File: config.mk
export PLATFORM = asap7
export DESIGN_NAME = serial_addsub_ctrl_flat
export DESIGN_NICKNAME = d
export VERILOG_FILES = /design/src/rtl/serial_addsub_ctrl_if.sv /design/src/rtl/serial_addsub_ctrl.sv /design/src/flat_wrapper.sv
export SDC_FILE = /design/constraint.sdc
export NUM_CORES = 1
export LEC_CHECK = 0
export BUFFER_PORTS_ARGS = -buffer_cell BUFx3_ASAP7_75t_R
export CAP_MARGIN = 10
export CORE_MARGIN = 2
export CORE_UTILIZATION = 28
export CORNER = TC
export CTS_CLUSTER_DIAMETER = 40
export DETAILED_ROUTE_END_ITERATION = 7
export GPL_ROUTABILITY_DRIVEN = 0
export PLACE_DENSITY = 0.47
export SYNTH_ARGS = -nofsm -noshare
export SYNTH_HDL_FRONTEND = slang
export SYNTH_SLANG_ARGS = --single-unit
File: constraint.sdc
# times in ps, capacitances in fF
create_clock -name clk -period 270 [get_ports clk]
set_input_delay 13.5 -clock clk [delete_from_list [all_inputs] [get_ports clk]]
set_output_delay 13.5 -clock clk [all_outputs]
set_load 2 [all_outputs]
File: src/rtl/serial_addsub_ctrl_if.sv
// Request/result bundle between a requester and the bit-serial add/subtract unit.
// The master drives operands and start; the slave returns status and the registered result.
interface serial_addsub_ctrl_if #(
   parameter int WIDTH = 8
);
   logic             start;
   logic             sub;
   logic [WIDTH-1:0] a;
   logic [WIDTH-1:0] b;
   logic             busy;
   logic             done;
   logic [WIDTH-1:0] s;
   logic             cout;
   logic             ovf;
   logic             neg;
   logic             zero;

   modport master (
      output start, sub, a, b,
      input  busy, done, s, cout, ovf, neg, zero
   );

   modport slave (
      input  start, sub, a, b,
      output busy, done, s, cout, ovf, neg, zero
   );
endinterface

File: src/rtl/serial_addsub_ctrl.sv
// Bit-serial two's-complement add/subtract: one full-adder slice is stepped LSB-first over
// WIDTH cycles by a three-state controller, then the result and flags are loaded together.
module serial_addsub_ctrl #(
   parameter int WIDTH = 8
) (
   input  logic                clk,
   input  logic                rst,
   serial_addsub_ctrl_if.slave bus
);

   localparam int CW = (WIDTH > 1) ? $clog2(WIDTH) : 1;

   typedef enum logic [1:0] {
      IDLE = 2'd0,
      RUN  = 2'd1,
      DONE = 2'd2
   } state_t;

   state_t           state;
   state_t           state_next;
   logic             accept;
   logic             last;

   logic [WIDTH-1:0] op_a;
   logic [WIDTH-1:0] op_b;
   logic [WIDTH-1:0] acc;
   logic [WIDTH-1:0] acc_next;
   logic             carry;
   logic             carry_next;
   logic             sum_bit;
   logic [CW-1:0]    cnt;

   logic [WIDTH-1:0] s_q;
   logic             cout_q;
   logic             ovf_q;
   logic             neg_q;
   logic             zero_q;

   // NOTE: state and datapath registers use non-blocking assignments so every flop
   // samples pre-edge values; blocking here would create order-dependent simulation.
   always_ff @(posedge clk) begin
      if (rst) begin
         state <= IDLE;
      end else begin
         state <= state_next;
      end
   end

   // NOTE: every output of this block gets a default before the case, so no path
   // leaves a signal unassigned and no latch is inferred.
   always_comb begin
      state_next = state;
      accept     = 1'b0;
      last       = 1'b0;
      unique case (state)
         IDLE: begin
            if (bus.start) begin
               accept     = 1'b1;
               state_next = RUN;
            end
         end
         RUN: begin
            if (cnt == CW'(WIDTH - 1)) begin
               last       = 1'b1;
               state_next = DONE;
            end
         end
         DONE: begin
            if (bus.start) begin
               accept     = 1'b1;
               state_next = RUN;
            end else begin
               state_next = IDLE;
            end
         end
         default: state_next = IDLE;
      endcase
   end

   // One full-adder slice on the current LSBs; the sum enters the accumulator at the MSB.
   always_comb begin
      sum_bit    = op_a[0] ^ op_b[0] ^ carry;
      carry_next = (op_a[0] & op_b[0]) | (op_a[0] & carry) | (op_b[0] & carry);
      acc_next   = {sum_bit, acc[WIDTH-1:1]};
   end

   // Subtraction is A + ~B + 1: B is inverted at capture and the +1 rides in as carry-in.
   // carry still holds the carry into the MSB on the last step, which yields ovf directly.
   always_ff @(posedge clk) begin
      if (rst) begin
         op_a   <= '0;
         op_b   <= '0;
         acc    <= '0;
         carry  <= 1'b0;
         cnt    <= '0;
         s_q    <= '0;
         cout_q <= 1'b0;
         ovf_q  <= 1'b0;
         neg_q  <= 1'b0;
         zero_q <= 1'b0;
      end else if (accept) begin
         op_a  <= bus.a;
         op_b  <= bus.sub ? ~bus.b : bus.b;
         acc   <= '0;
         carry <= bus.sub;
         cnt   <= '0;
      end else if (state == RUN) begin
         op_a  <= op_a >> 1;
         op_b  <= op_b >> 1;
         acc   <= acc_next;
         carry <= carry_next;
         cnt   <= cnt + CW'(1);
         if (last) begin
            s_q    <= acc_next;
            cout_q <= carry_next;
            ovf_q  <= carry ^ carry_next;
            neg_q  <= acc_next[WIDTH-1];
            zero_q <= (acc_next == '0);
         end
      end
   end

   assign bus.busy = (state == RUN);
   assign bus.done = (state == DONE);
   assign bus.s    = s_q;
   assign bus.cout = cout_q;
   assign bus.ovf  = ovf_q;
   assign bus.neg  = neg_q;
   assign bus.zero = zero_q;

endmodule

File: src/flat_wrapper.sv
// flat-port wrapper written by rule: the top's interface ports become plain ports
module serial_addsub_ctrl_flat 
#(
   parameter int WIDTH = 8
)
  (clk, rst, bus_start, bus_sub, bus_a, bus_b, bus_busy, bus_done, bus_s, bus_cout, bus_ovf, bus_neg, bus_zero);
  serial_addsub_ctrl_if #(.WIDTH(WIDTH)) bus_i ();
  input  logic clk;
  input  logic rst;
  input wire logic [$bits(bus_i.start)-1:0] bus_start;
  input wire logic [$bits(bus_i.sub)-1:0] bus_sub;
  input wire logic [$bits(bus_i.a)-1:0] bus_a;
  input wire logic [$bits(bus_i.b)-1:0] bus_b;
  output wire logic [$bits(bus_i.busy)-1:0] bus_busy;
  output wire logic [$bits(bus_i.done)-1:0] bus_done;
  output wire logic [$bits(bus_i.s)-1:0] bus_s;
  output wire logic [$bits(bus_i.cout)-1:0] bus_cout;
  output wire logic [$bits(bus_i.ovf)-1:0] bus_ovf;
  output wire logic [$bits(bus_i.neg)-1:0] bus_neg;
  output wire logic [$bits(bus_i.zero)-1:0] bus_zero;
  assign bus_i.start = bus_start;
  assign bus_i.sub = bus_sub;
  assign bus_i.a = bus_a;
  assign bus_i.b = bus_b;
  assign bus_busy = bus_i.busy;
  assign bus_done = bus_i.done;
  assign bus_s = bus_i.s;
  assign bus_cout = bus_i.cout;
  assign bus_ovf = bus_i.ovf;
  assign bus_neg = bus_i.neg;
  assign bus_zero = bus_i.zero;
  serial_addsub_ctrl #(.WIDTH(WIDTH)) u_core (.clk(clk), .rst(rst), .bus(bus_i));
endmodule
==> results.txt, run 1 <==
The setup clock skew after layout is 5.24 ps. The tightest min-delay check is of the input pin to register type. The terminating pin of the worst hold path is u_core.carry.

Detailed routing placed a total of 280 microns of wire on M3. Across all hold checks on the routed design, the worst slack comes to 4.37 ps. Input and output buffers added on the ports amount to 33. Broken down by cell family, the worst path's largest delay share belongs to simple AND/OR/NAND/NOR gates. Entering global routing, the biggest net connects 34 pins. The number of distinct library cells after synthesis is 29. The instance count along the most critical hold path is 3.

The mean routed wirelength per cell is 1.92 microns. Once layout is complete, the cells apart from fillers number 337. STA classifies the critical path endpoint as a register. The net total in the final layout came out at 283. The effective utilization at floorplan is 29.3%. The H-tree level count came out at 2. CTS placed an instance of BUFx2_ASAP7_75t_R at the clock tree root. The arrival time of data at the critical path endpoint came out at 306 ps. Summed over all nets, the half-perimeter wirelength after detailed placement is 438 microns. The final route contains 2101 vias.

The area of the mapped netlist came out at 30.0 sq um. For this block, the initial DRC count from the detailed router was 62. The row count is 37. TritonCTS built the clock tree. The count of placed standard cells including taps is 314.

The top cell types in the final layout, fill and taps aside, are 47 x BUFx3_ASAP7_75t_R, 40 x DFFHQNx1_ASAP7_75t_R, 31 x INVx1_ASAP7_75t_R. The antenna diode count is 0. For this run, the slowest stage of the critical path takes 63 ps. The total routing usage reported by global routing came out at 3.84%. The insertion delay to the later sink of the worst-skew pair came out at 55 ps.

Setup slack on the critical path of the routed design comes to 5.95 ps. In the final routing, the length of wire on M2 measures 297 microns. Of all nets on the critical path, the largest fanout is 3.

The cell count after synthesis came out at 219. The total negative slack for setup checks came out at 0 ps. The leakage component of the power came out at 30.3 nW. The maximum VDD drop is 2.66 mV. The minimum setup slack after placement is 0.761 ps.

Setup repair after global routing could not meet its margin everywhere. The number of nets with antenna violations after routing came out at 0. The total number of clock tree sinks came out at 40. The count of buffering cells on the critical path with inverters included is 2.

The post-route core utilization is 35.1%. The growth of design area from synthesis to finish is 19.8%. The number of max-slew violations in the final report is 0.

After filler insertion, the fill cell instance count of the layout stands at 493. The critical path is of the register to register type. The total overflow left after global routing is 0. The worst setup path is launched from a register. The register-to-register setup slack came out at 6 ps. The number of warnings reported in the yosys synthesis log came out at 1. The TritonCTS buffer count came out at 5.

The critical path crosses 6 cells after its start point. The time the final worst path needs with I/O delays and setup is 264 ps. The signal on the critical path passes through INVx2 > FAx1 > BUFx3 > AND4x1 > AND5x1 > AO221x1. In the detailed route, the total length drawn on M4 is 34 microns. Each instance of the synthesized netlist takes up on average 0.137 sq um. For this design the top-level I/O count stands at 34. The count of state elements after synthesis came out at 40. Dividing total power by cell area gives a power density of 9970 nW/um^2.

The worst pin sits at a relative slew slack of 71.4%. The core footprint came out at 102 sq um. The total setup violations reported at the end of the flow came out at 0. The number of global-route vias before repair is 2018.

The share of the cycle needed by the critical path after routing came out at 97.8%. The leading cell type in the layout, fill and taps excluded is BUFx3_ASAP7_75t_R. The die extent in y is 14.4 microns.

For this run, the register share of the synthesized area comes to 38.8%. The worst reg2reg path endpoint is u_core.bus.zero. Dividing the detail-routed via count by the number of cells gives 6.23. The die extent in x came out at 14.4 microns. After clock tree synthesis, the clock-pin slew on the worst setup and hold paths is 39 ps. The path depth of the worst reg2reg path came out at 6. The fraction of layout instances using a drive strength above 1 is 42.6%.

The slew at the pin closest to its max-slew limit came out at 91.4 ps. On the critical path, the stage with the largest delay is an instance of DFFHQNx1_ASAP7_75t_R. The largest buffer count on any clock path came out at 2. The synthesized netlist net count came out at 240. The maximum clock rate came out at 3.79 GHz. The count of endpoints failing hold in the final timing report is 0. The first-pass GRT wire length is 1030 microns. The run finished with clean final reports. Data on the critical path is required at its endpoint by 312 ps. The die covers 206 sq um. The origin of the critical flop-to-flop path is u_core.carry.

The number of iterations in the first detailed-routing pass came out at 3. The max-capacitance violation count is 0. The hold path startpoint is bus_sub. The sum of routed wire length over all layers is 647 microns. For this run, design rule violations remaining after detail routing come to 0.
==> flip-flops by register name, summed over array words and instances (netlist names) <==
signal           cells
u_core.bus.s         8
u_core.op_a          8
u_core.op_b          8
u_core.acc           7
u_core.cnt           3
u_core.state         2
u_core.bus.cout      1
u_core.bus.ovf       1
u_core.bus.zero      1
u_core.carry         1
==> Yosys cell counts (all sizes together) <==
master / count / area [sq um]
NAND2: 2 / 0.233
OA31: 1 / 0.219
AND4: 12 / 1.24
AO21: 3 / 0.262
DFFHQN: 40 / 11.7
OR3: 7 / 0.612
OA21: 11 / 1.12
OAI21: 4 / 0.467
INV: 34 / 1.50
BUF: 23 / 1.87
FA: 1 / 0.204
AND2: 9 / 0.846
AND3: 12 / 1.05
AND5: 1 / 0.117
AOI211: 21 / 3.67
OA211: 9 / 1.05
AO31: 1 / 0.233
NOR2: 2 / 0.175
XOR2: 8 / 1.28
XNOR2: 1 / 0.160
AO221: 1 / 0.146
NOR3: 1 / 0.160
AO32: 15 / 1.75
==> metal layers <==
layer | vias to the layer above | GRT usage [%] | share of wire (%)
M1 | 860 | - | -
M2 | 1140 | 9.42 | 46
M3 | 76 | 6.38 | 43
M4 | 25 | 1.23 | 5.3
M5 | 0 | 1.91 | 5.3
M6 | 0 | 0 | 0
M7 | - | 0 | 0
==> where the power goes <==
part           internal (W)  switching, W
clock             0.0000328     0.0000579
sequential         0.000187    0.00000596
combinational     0.0000411     0.0000343
total              0.000260     0.0000982
==> cell type report <==
cell class	instances	area, sq um	area share, %
Tap cell	74	2.16	6.00
Sequential cell	40	11.7	32.4
Clock buffer	8	0.627	1.74
Timing Repair Buffer	59	4.99	13.9
Multi-Input combinational cell	122	15.0	41.7
Inverter	34	1.53	4.26
==> worst min-delay path: stages <==
cell	delay [ps]
BUFx3_ASAP7_75t_R	23
AND2x2_ASAP7_75t_R	24
AO32x1_ASAP7_75t_R	18
==> how the worst max path moves through the flow <==
stage                       startpoint               to
after floorplan           u_core.carry  u_core.bus.zero
after global placement    u_core.carry  u_core.bus.zero
after detailed placement  u_core.carry  u_core.bus.zero
after CTS                 u_core.carry  u_core.bus.zero
after global routing      u_core.carry  u_core.bus.zero
final                     u_core.carry  u_core.bus.zero
==> per-stage QoR <==
stage                     power [W]  instance area (sq um)
after floorplan            0.000257                   30.0
after global placement     0.000270                   34.2
after detailed placement   0.000270                   34.2
after CTS                  0.000361                   35.9
after global routing       0.000371                   36.0
final                      0.000359                   36.0
==> repair_timing <==
| action | in CTS | in global routing |
|---|---|---|
| pin swaps | 2 | 3 |
| setup buffers | 3 | 0 |
| resized for setup | 0 | 2 |
| hold buffers | 12 | 0 |
| endpoints found under the hold margin | 18 | 0 |
| setup endpoints to repair | 2 | 1 |
==> cells by family (layout without fill, tap and decap cells) <==
group,Yosys count,count (layout),share of synthesized area [%]
XOR/XNOR,9,9,4.81
AND/OR/NAND/NOR,46,46,14.8
flip-flops,40,40,38.8
buffers and inverters,57,101,11.2
adder cells (fa/ha/maj),1,1,0.680
AO/OA/AOI/OAI,66,66,29.7
(Power assumes the default switching activity.)
==> run 2, diff against run 1 <==
- TNS_END_PERCENT: default -> 20
- clock period: 270 -> 320 ps (I/O delays scaled with it)
==> run 2 against run 1 <==
  * Clock power down 19%
  * Clock-buffer cell count is 3 lower
  * Register-to-register slack gained 48 ps
  * Clock skew is 0.35 ps higher
  * Global-route usage shrank 0.11 points
  * Cell area decreased by 2.4%
  * Via count shrank 3.5%
  * First-iteration DRC count is 8.1% higher
  * Non-clock buffer count is 9 lower
  * Sequential power is 16% lower
  * Cell count decreased by 2.7%
  * Largest cell class unchanged
  * Highest routed layer unchanged
==> results.txt, run 2 (synthesized netlist as in run 1, its figures left out) <==
The run finished with clean final reports. The worst setup path is launched from a register. The die area is 206 sq um (unchanged).

The post-route cell area is 35.1 sq um (-2.4%). The total power divided by cell area is 8380 nW/um^2 (-16%). The row count is 37 (unchanged). The clock transition at the register clock pins on the worst setup and hold paths after CTS was 42 ps (+4 ps). The post-cts resize count came out at 0 (unchanged). The die extent in x came out at 14.4 microns (unchanged). The most critical setup path has its startpoint at u_core.state[0]. The count of buffering cells on the critical path with inverters included is 3 (+1). The maximum number of pins on one net before global-route repair came to 34 (unchanged).

The detailed-routing wirelength on M2 is 288 microns (-3.0%). The slew at the pin closest to its max-slew limit was 119 ps (+27.2 ps). The setup clock skew after layout came to 5.59 ps (+0.349 ps). The total length of routed M3 wires is 281 microns (+0.36%). The remaining routing DRC violations is 0 (unchanged). The core footprint came to 102 sq um (unchanged). The tightest min-delay check is of the input pin to register type. The logic depth of the worst path, buffers included came out at 4 (-2). Setup repair after global routing left no endpoint under its margin. The total setup violations reported at the end of the flow came out at 0 (unchanged). The register-to-register setup slack is 54 ps (+48 ps). The share of the cycle needed by the critical path after routing is 92.9%. In this run the worst setup path terminates at bus_busy.

The total vias in the final route is 2028 (-3.5%). The number of max-slew violations in the final report came out at 0 (unchanged). The arrival time of data at the critical path endpoint is 281 ps (-25 ps).

The violation count after the first detailed-routing iteration came out at 67 (+8.1%). The number of iterations in the first detailed-routing pass came out at 3 (unchanged). The startpoint identified for the worst register-to-register timing path is u_core.carry. The H-tree level count is 2 (unchanged).

The first-pass GRT wire length is 991 microns (-3.9%). The CTS tree is built. The TritonCTS buffer count is 5 (unchanged). The filler cell count in the final layout is 516 (+4.7%). The maximum clock rate is 3.37 GHz. The slowest stage of the critical path is the DFFHQNx1_ASAP7_75t_R cell. The endpoint identified for the worst register-to-register timing path is u_core.bus.zero.

The total number of clock tree sinks is 40 (unchanged). The growth of design area from synthesis to finish came out at 16.9%. The leakage component of the power came out at 28.8 nW (-4.9%).

The worst setup path is captured at an output port. The count of boundary I/O pins is 34 (unchanged). The insertion delay to the later sink of the worst-skew pair is 57 ps (+2 ps).

The detailed-placement wirelength estimate came out at 422 microns (-3.6%). The mean routed wirelength per cell was 1.92 microns (about the same). The effective utilization at floorplan is 29.3% (unchanged).

The path depth of the worst reg2reg path is 5 (-1). The library cell used most frequently in the layout, excluding fill and tap cells, is DFFHQNx1_ASAP7_75t_R. In this design, the largest share of critical-path delay is due to buffers and inverters.

The total negative slack for setup checks came out at 0 ps (unchanged). The net total in the final layout is 274 (-3.2%). The total routing usage reported by global routing is 3.73% (-0.11 points). The fraction of layout instances using a drive strength above 1 came to 39.8% (-2.8 points). The area of placed instances came to 33.7 sq um (-1.5%).

The die extent in y came out at 14.4 microns (unchanged). The count of endpoints failing hold in the final timing report came out at 0 (unchanged). The per-cell via count in the routed design is 6.18 (-0.83%). The top cell types in the final layout, fill and taps aside, are 40 x DFFHQNx1_ASAP7_75t_R, 38 x BUFx3_ASAP7_75t_R, 33 x INVx1_ASAP7_75t_R. The category of the critical setup timing path is register to output port.

The maximum VDD drop is 1.85 mV (-30%). The post-CTS repair timing setup buffer count is 0 (-3). The sum of routed wire length over all layers is 630 microns (-2.6%). The buffer cell driving the clock tree root is BUFx2_ASAP7_75t_R. The max-capacitance violation count was 0 (unchanged).

The number of port buffers was 33 (unchanged). The M4 routed wirelength came out at 29 microns (-15%). The smallest clock period supported by the final layout is computed as 297 ps. The worst slew margin relative to its limit is 62.9% (-8.5 points). The antenna diode count came to 0 (unchanged). The number of global-route vias before repair came out at 1921 (-4.8%). The data required time of the worst path came out at 304 ps (-8 ps). The number of nets with antenna violations after routing came out at 0 (unchanged). The maximum fanout count along the critical path came to 33 (+30). The largest buffer count on any clock path was 2 (unchanged).

Traced cell by cell, the critical path runs through INVx2 > NAND2x2 > INVx1 > BUFx3. The largest stage delay on the critical path came out at 67 ps (+4 ps). The leftover overflow at the end of global routing is 0 (unchanged).
-- run 2: cell types whose count changed in the layout (fill, tap and decap cells not counted), sizes merged --
cell,previous run,this run
BUF,67,55
INV,34,37
-- run 2: worst min path at each step --
stage          slack (ps)  cells past startpoint       from               to
2_1_floorplan          34                      2        rst  u_core.bus.s[1]
3_3_place_gp           52                      2        rst  u_core.bus.s[1]
3_5_place_dp           52                      2        rst  u_core.bus.s[1]
4_1_cts                 2                      3  bus_start     u_core.carry
5_1_grt                 2                      3    bus_sub     u_core.carry
6_report                5                      3    bus_sub     u_core.carry
-- run 2: layout make-up --
| type | count | area (sq um) | area share, % |
|---|---|---|---|
| sequential | 40 | 11.7 | 33.2 |
| clock buffer | 5 | 0.365 | 1.04 |
| multi-input combinational | 122 | 15.0 | 42.7 |
| timing repair buffer | 50 | 4.20 | 12.0 |
| clock inverter | 3 | 0.219 | 0.623 |
| inverter | 34 | 1.50 | 4.28 |
| tap | 74 | 2.16 | 6.15 |
-- run 2: layer usage --
metal | global-route usage, % | part of all wire [%]
M6 | 0 | 0
M4 | 1.13 | 4.6
M5 | 1.81 | 4.8
M2 | 8.88 | 46
M7 | 0 | 0
M3 | 6.48 | 45
-- run 2: where the power goes --
group | switching, W | internal (W)
Sequential | 0.00000521 | 0.000157
Combinational | 0.0000272 | 0.0000312
Clock | 0.0000534 | 0.0000199
-- run 2: timing repair --
item	in CTS	in global routing
endpoints found under the setup margin	0	0
hold endpoints to repair	18	0
hold buffers	12	0
-- run 2: worst reg2reg max path: stages (launching register included) --
cell and delay [ps]:
DFFHQNx1_ASAP7_75t_R 63, INVx1_ASAP7_75t_R 22, FAx1_ASAP7_75t_R 66, AND4x1_ASAP7_75t_R 39, AND5x1_ASAP7_75t_R 41, AO221x1_ASAP7_75t_R 28
-- run 2: per-stage QoR --
stage	worst slack [ps]	hold WS [ps]	util, %	power, W	std cells
after floorplan	68.3	33.9	-	0.000217	219
after global placement	58.7	51.8	32.8	0.000226	308
after detailed placement	52.6	51.8	32.8	0.000226	308
after CTS	15.0	1.52	34.3	0.000298	328
after global routing	3.70	1.61	34.3	0.000305	328
final	22.8	4.70	34.3	0.000294	328
==> run 3, diff against run 2 <==
- CORE_UTILIZATION: 28 -> 45
- PLACE_DENSITY: 0.47 -> 0.67
- REMOVE_ABC_BUFFERS: default -> 1
==> run 3 against run 2 <==
  * Via count increased by 1.7%
  * Largest power group unchanged
  * Register-to-register slack improved by 4 ps
  * Cell area is 1.4% lower
  * Critical path type unchanged
  * Global-route usage rose by 0.97 points
  * Sequential share of layout area up 0.52 points
  * First-iteration DRC count grew 37%
  * Core utilization rose by 20 points
==> results.txt, run 3 (synthesized netlist as in run 1, its figures left out) <==
The flow ran to the end, and the final reports show no timing, DRC or antenna violations. The mean routed wirelength per cell is 1.83 microns (-4.8%). The leftover overflow at the end of global routing came out at 0 (unchanged). The instance count along the most critical hold path is 4 (+1). Setup repair after global routing left no endpoint under its margin. The maximum fanout count along the critical path came out at 33 (unchanged).

The register-to-register setup slack is 58 ps (+4 ps). The total negative slack for setup checks came to 0 ps (unchanged). The number of global-route vias before repair came to 1912 (-0.47%). The largest stage delay on the critical path is 87 ps (+20 ps).

The TritonCTS buffer count is 5 (unchanged). The number of port buffers came out at 33 (unchanged). The proportion of power drawn by flip-flops and latches is 54.6% (-0.6 points). The share of the cycle needed by the critical path after routing is 90.2% (-2.6 points). The fraction of layout instances using a drive strength above 1 is 39.4% (-0.32 points). The core footprint came to 63.4 sq um (-38%). The die extent in y is 12.2 microns (-15%). The count of endpoints failing hold in the final timing report is 0 (unchanged). The combinational share of power is 19.3% (-0.6 points).

The per-cell via count in the routed design came to 6.68 (+8.0%). Compared with the post-synthesis result, the final layout area differs by 15.2%. The buffer cell driving the clock tree root is BUFx2_ASAP7_75t_R. The effective utilization at floorplan came to 47.4% (+18 points). The total routing usage reported by global routing came out at 4.70% (+0.97 points). The post-route cell area is 34.6 sq um (-1.4%). The first-pass GRT wire length is 935 microns (-5.7%). The area used by multi-input combinational logic came out at 15.0 sq um (unchanged). The part of the total power dissipated in the clock network is 26.2% (+1.3 points). The number of nets with antenna violations after routing is 0 (unchanged). The path depth of the worst reg2reg path was 5 (unchanged).

The maximum clock rate is 3.46 GHz (+2.9%). The maximum number of pins on one net before global-route repair is 34 (unchanged). The worst slew margin relative to its limit came to 65.1% (+2.1 points). The total power divided by cell area came out at 8650 nW/um^2 (+3.2%). The net switching power figure came out at 0.0000822 W (-4.3%). The signal on the critical path passes through INVx4 > NAND2x2 > INVx1 > BUFx3. The count of boundary I/O pins came to 34 (unchanged). The net total in the final layout is 271 (-1.1%). The final hold slack came out at 4.24 ps (-0.458 ps). The violation count after the first detailed-routing iteration came out at 92 (+37%). The library cell used most frequently in the layout, excluding fill and tap cells, is DFFHQNx1_ASAP7_75t_R.

The number of max-slew violations in the final report is 0 (unchanged). The arrival time of data at the critical path endpoint was 273 ps (-8 ps). The register area came out at 11.7 sq um (+0.13%). The insertion delay to the later sink of the worst-skew pair is 54 ps (-3 ps).

The H-tree level count is 2 (unchanged). In the layout the commonest cells are 39 x DFFHQNx1_ASAP7_75t_R, 37 x BUFx3_ASAP7_75t_R, 33 x INVx1_ASAP7_75t_R. The slowest stage of the critical path is the DFFHQNx2_ASAP7_75t_R cell. The total vias in the final route is 2063 (+1.7%). The die area came out at 148 sq um (-28%).

The worst setup path is launched from a register. The tightest min-delay check is of the input pin to register type. The remaining routing DRC violations is 0 (unchanged). The leakage component of the power came out at 29.0 nW (+0.53%). The category of the critical setup timing path is register to output port. The detailed-placement wirelength estimate is 390 microns (-7.6%).

The time the final worst path needs with I/O delays and setup came out at 289 ps (-8.40 ps). The minimum setup slack after placement is 55.8 ps (+3.19 ps). The switching power as a share of total power came out at 27.5% (-1.7 points).

The post-route core utilization came out at 54.6% (+20 points). The area of placed instances is 33.2 sq um (-1.2%). The setup clock skew after layout is 5.98 ps (+0.391 ps).

The max-capacitance violation count came to 0 (unchanged). The capturing element type of the critical path is an output port. The row count was 29 (-22%). The data required time of the worst path came to 304 ps (about the same).

The internal power contribution came out at 0.000217 W (+4.2%). TritonCTS built the clock tree. The sum of routed wire length over all layers came to 565 microns (-10%). The worst setup slack after layout came to 31.2 ps (+8.40 ps). The largest buffer count on any clock path came out at 2 (unchanged). The total number of clock tree sinks is 40 (unchanged).

The filler cell count in the final layout came out at 352 (-32%). The clock transition at the register clock pins on the worst setup and hold paths after CTS came out at 38 ps (-4 ps). The die extent in x is 12.2 microns (-15%). The antenna diode count was 0 (unchanged).

The number of iterations in the first detailed-routing pass came out at 3 (unchanged). The maximum VDD drop came out at 1.82 mV (-1.8%). The total setup violations reported at the end of the flow is 0 (unchanged).

The slew at the pin closest to its max-slew limit is 112 ps (-6.78 ps).
==> run 3: area by class of cell <==
cell class | instances | share of cell area [%]
Clock buffer | 7 | 1.73
Clock inverter | 1 | 0.211
Inverter | 34 | 4.42
Multi-Input combinational cell | 122 | 43.3
Sequential cell | 40 | 33.7
Tap cell | 58 | 4.89
Timing Repair Buffer | 47 | 11.7
==> run 3: power groups by stage <==
| stage | clock [W] | sequential, W | combinational, W |
|---|---|---|---|
| finish | 0.0000784 | 0.000163 | 0.0000577 |
| global placement | 0 | 0.000170 | 0.0000554 |
| CTS | 0.0000795 | 0.000163 | 0.0000577 |
| detailed placement | 0 | 0.000170 | 0.0000557 |
| floorplan | 0 | 0.000171 | 0.0000404 |
| global route | 0.0000843 | 0.000164 | 0.0000608 |
==> run 3: critical path: cells and delay by family (launching register included) <==
kind          cells  cell delay [ps]
simple gates      1               36
buf+inv           3               89
flops             1               87
==> run 3: timing repair <==
| action | in CTS | in global routing |
|---|---|---|
| endpoints found under the hold margin | 17 | 3 |
| hold buffers | 8 | 1 |
| gates resized for setup | 1 | 2 |
| setup buffers | 0 | 0 |
| endpoints found under the setup margin | 1 | 1 |
==> run 3: through the flow <==
step                power, W  cells
finish              0.000299    309
global route        0.000309    309
CTS                 0.000300    308
detailed placement  0.000226    292
global placement    0.000225    292
floorplan           0.000211    196
==> run 3: final timing paths <==
kind,to,from
min,u_core.op_a[7],bus_a[7]
min reg2reg,u_core.op_a[1],u_core.op_a[1]
max,bus_busy,u_core.state[0]
max reg2reg,u_core.bus.zero,u_core.carry
==> run 3: routing by layer <==
layer  vias to the layer above  part of all wire (%)  track usage, %  routed length, microns
M1                         836                     -               -                       -
M2                        1117                    40            10.5                     228
M3                          80                    47            8.76                     268
M4                          30                   6.5            1.46                      37
M5                           0                   5.5            2.23                      31
M6                           0                     0               0                       0
M7                           -                     0               0                       0
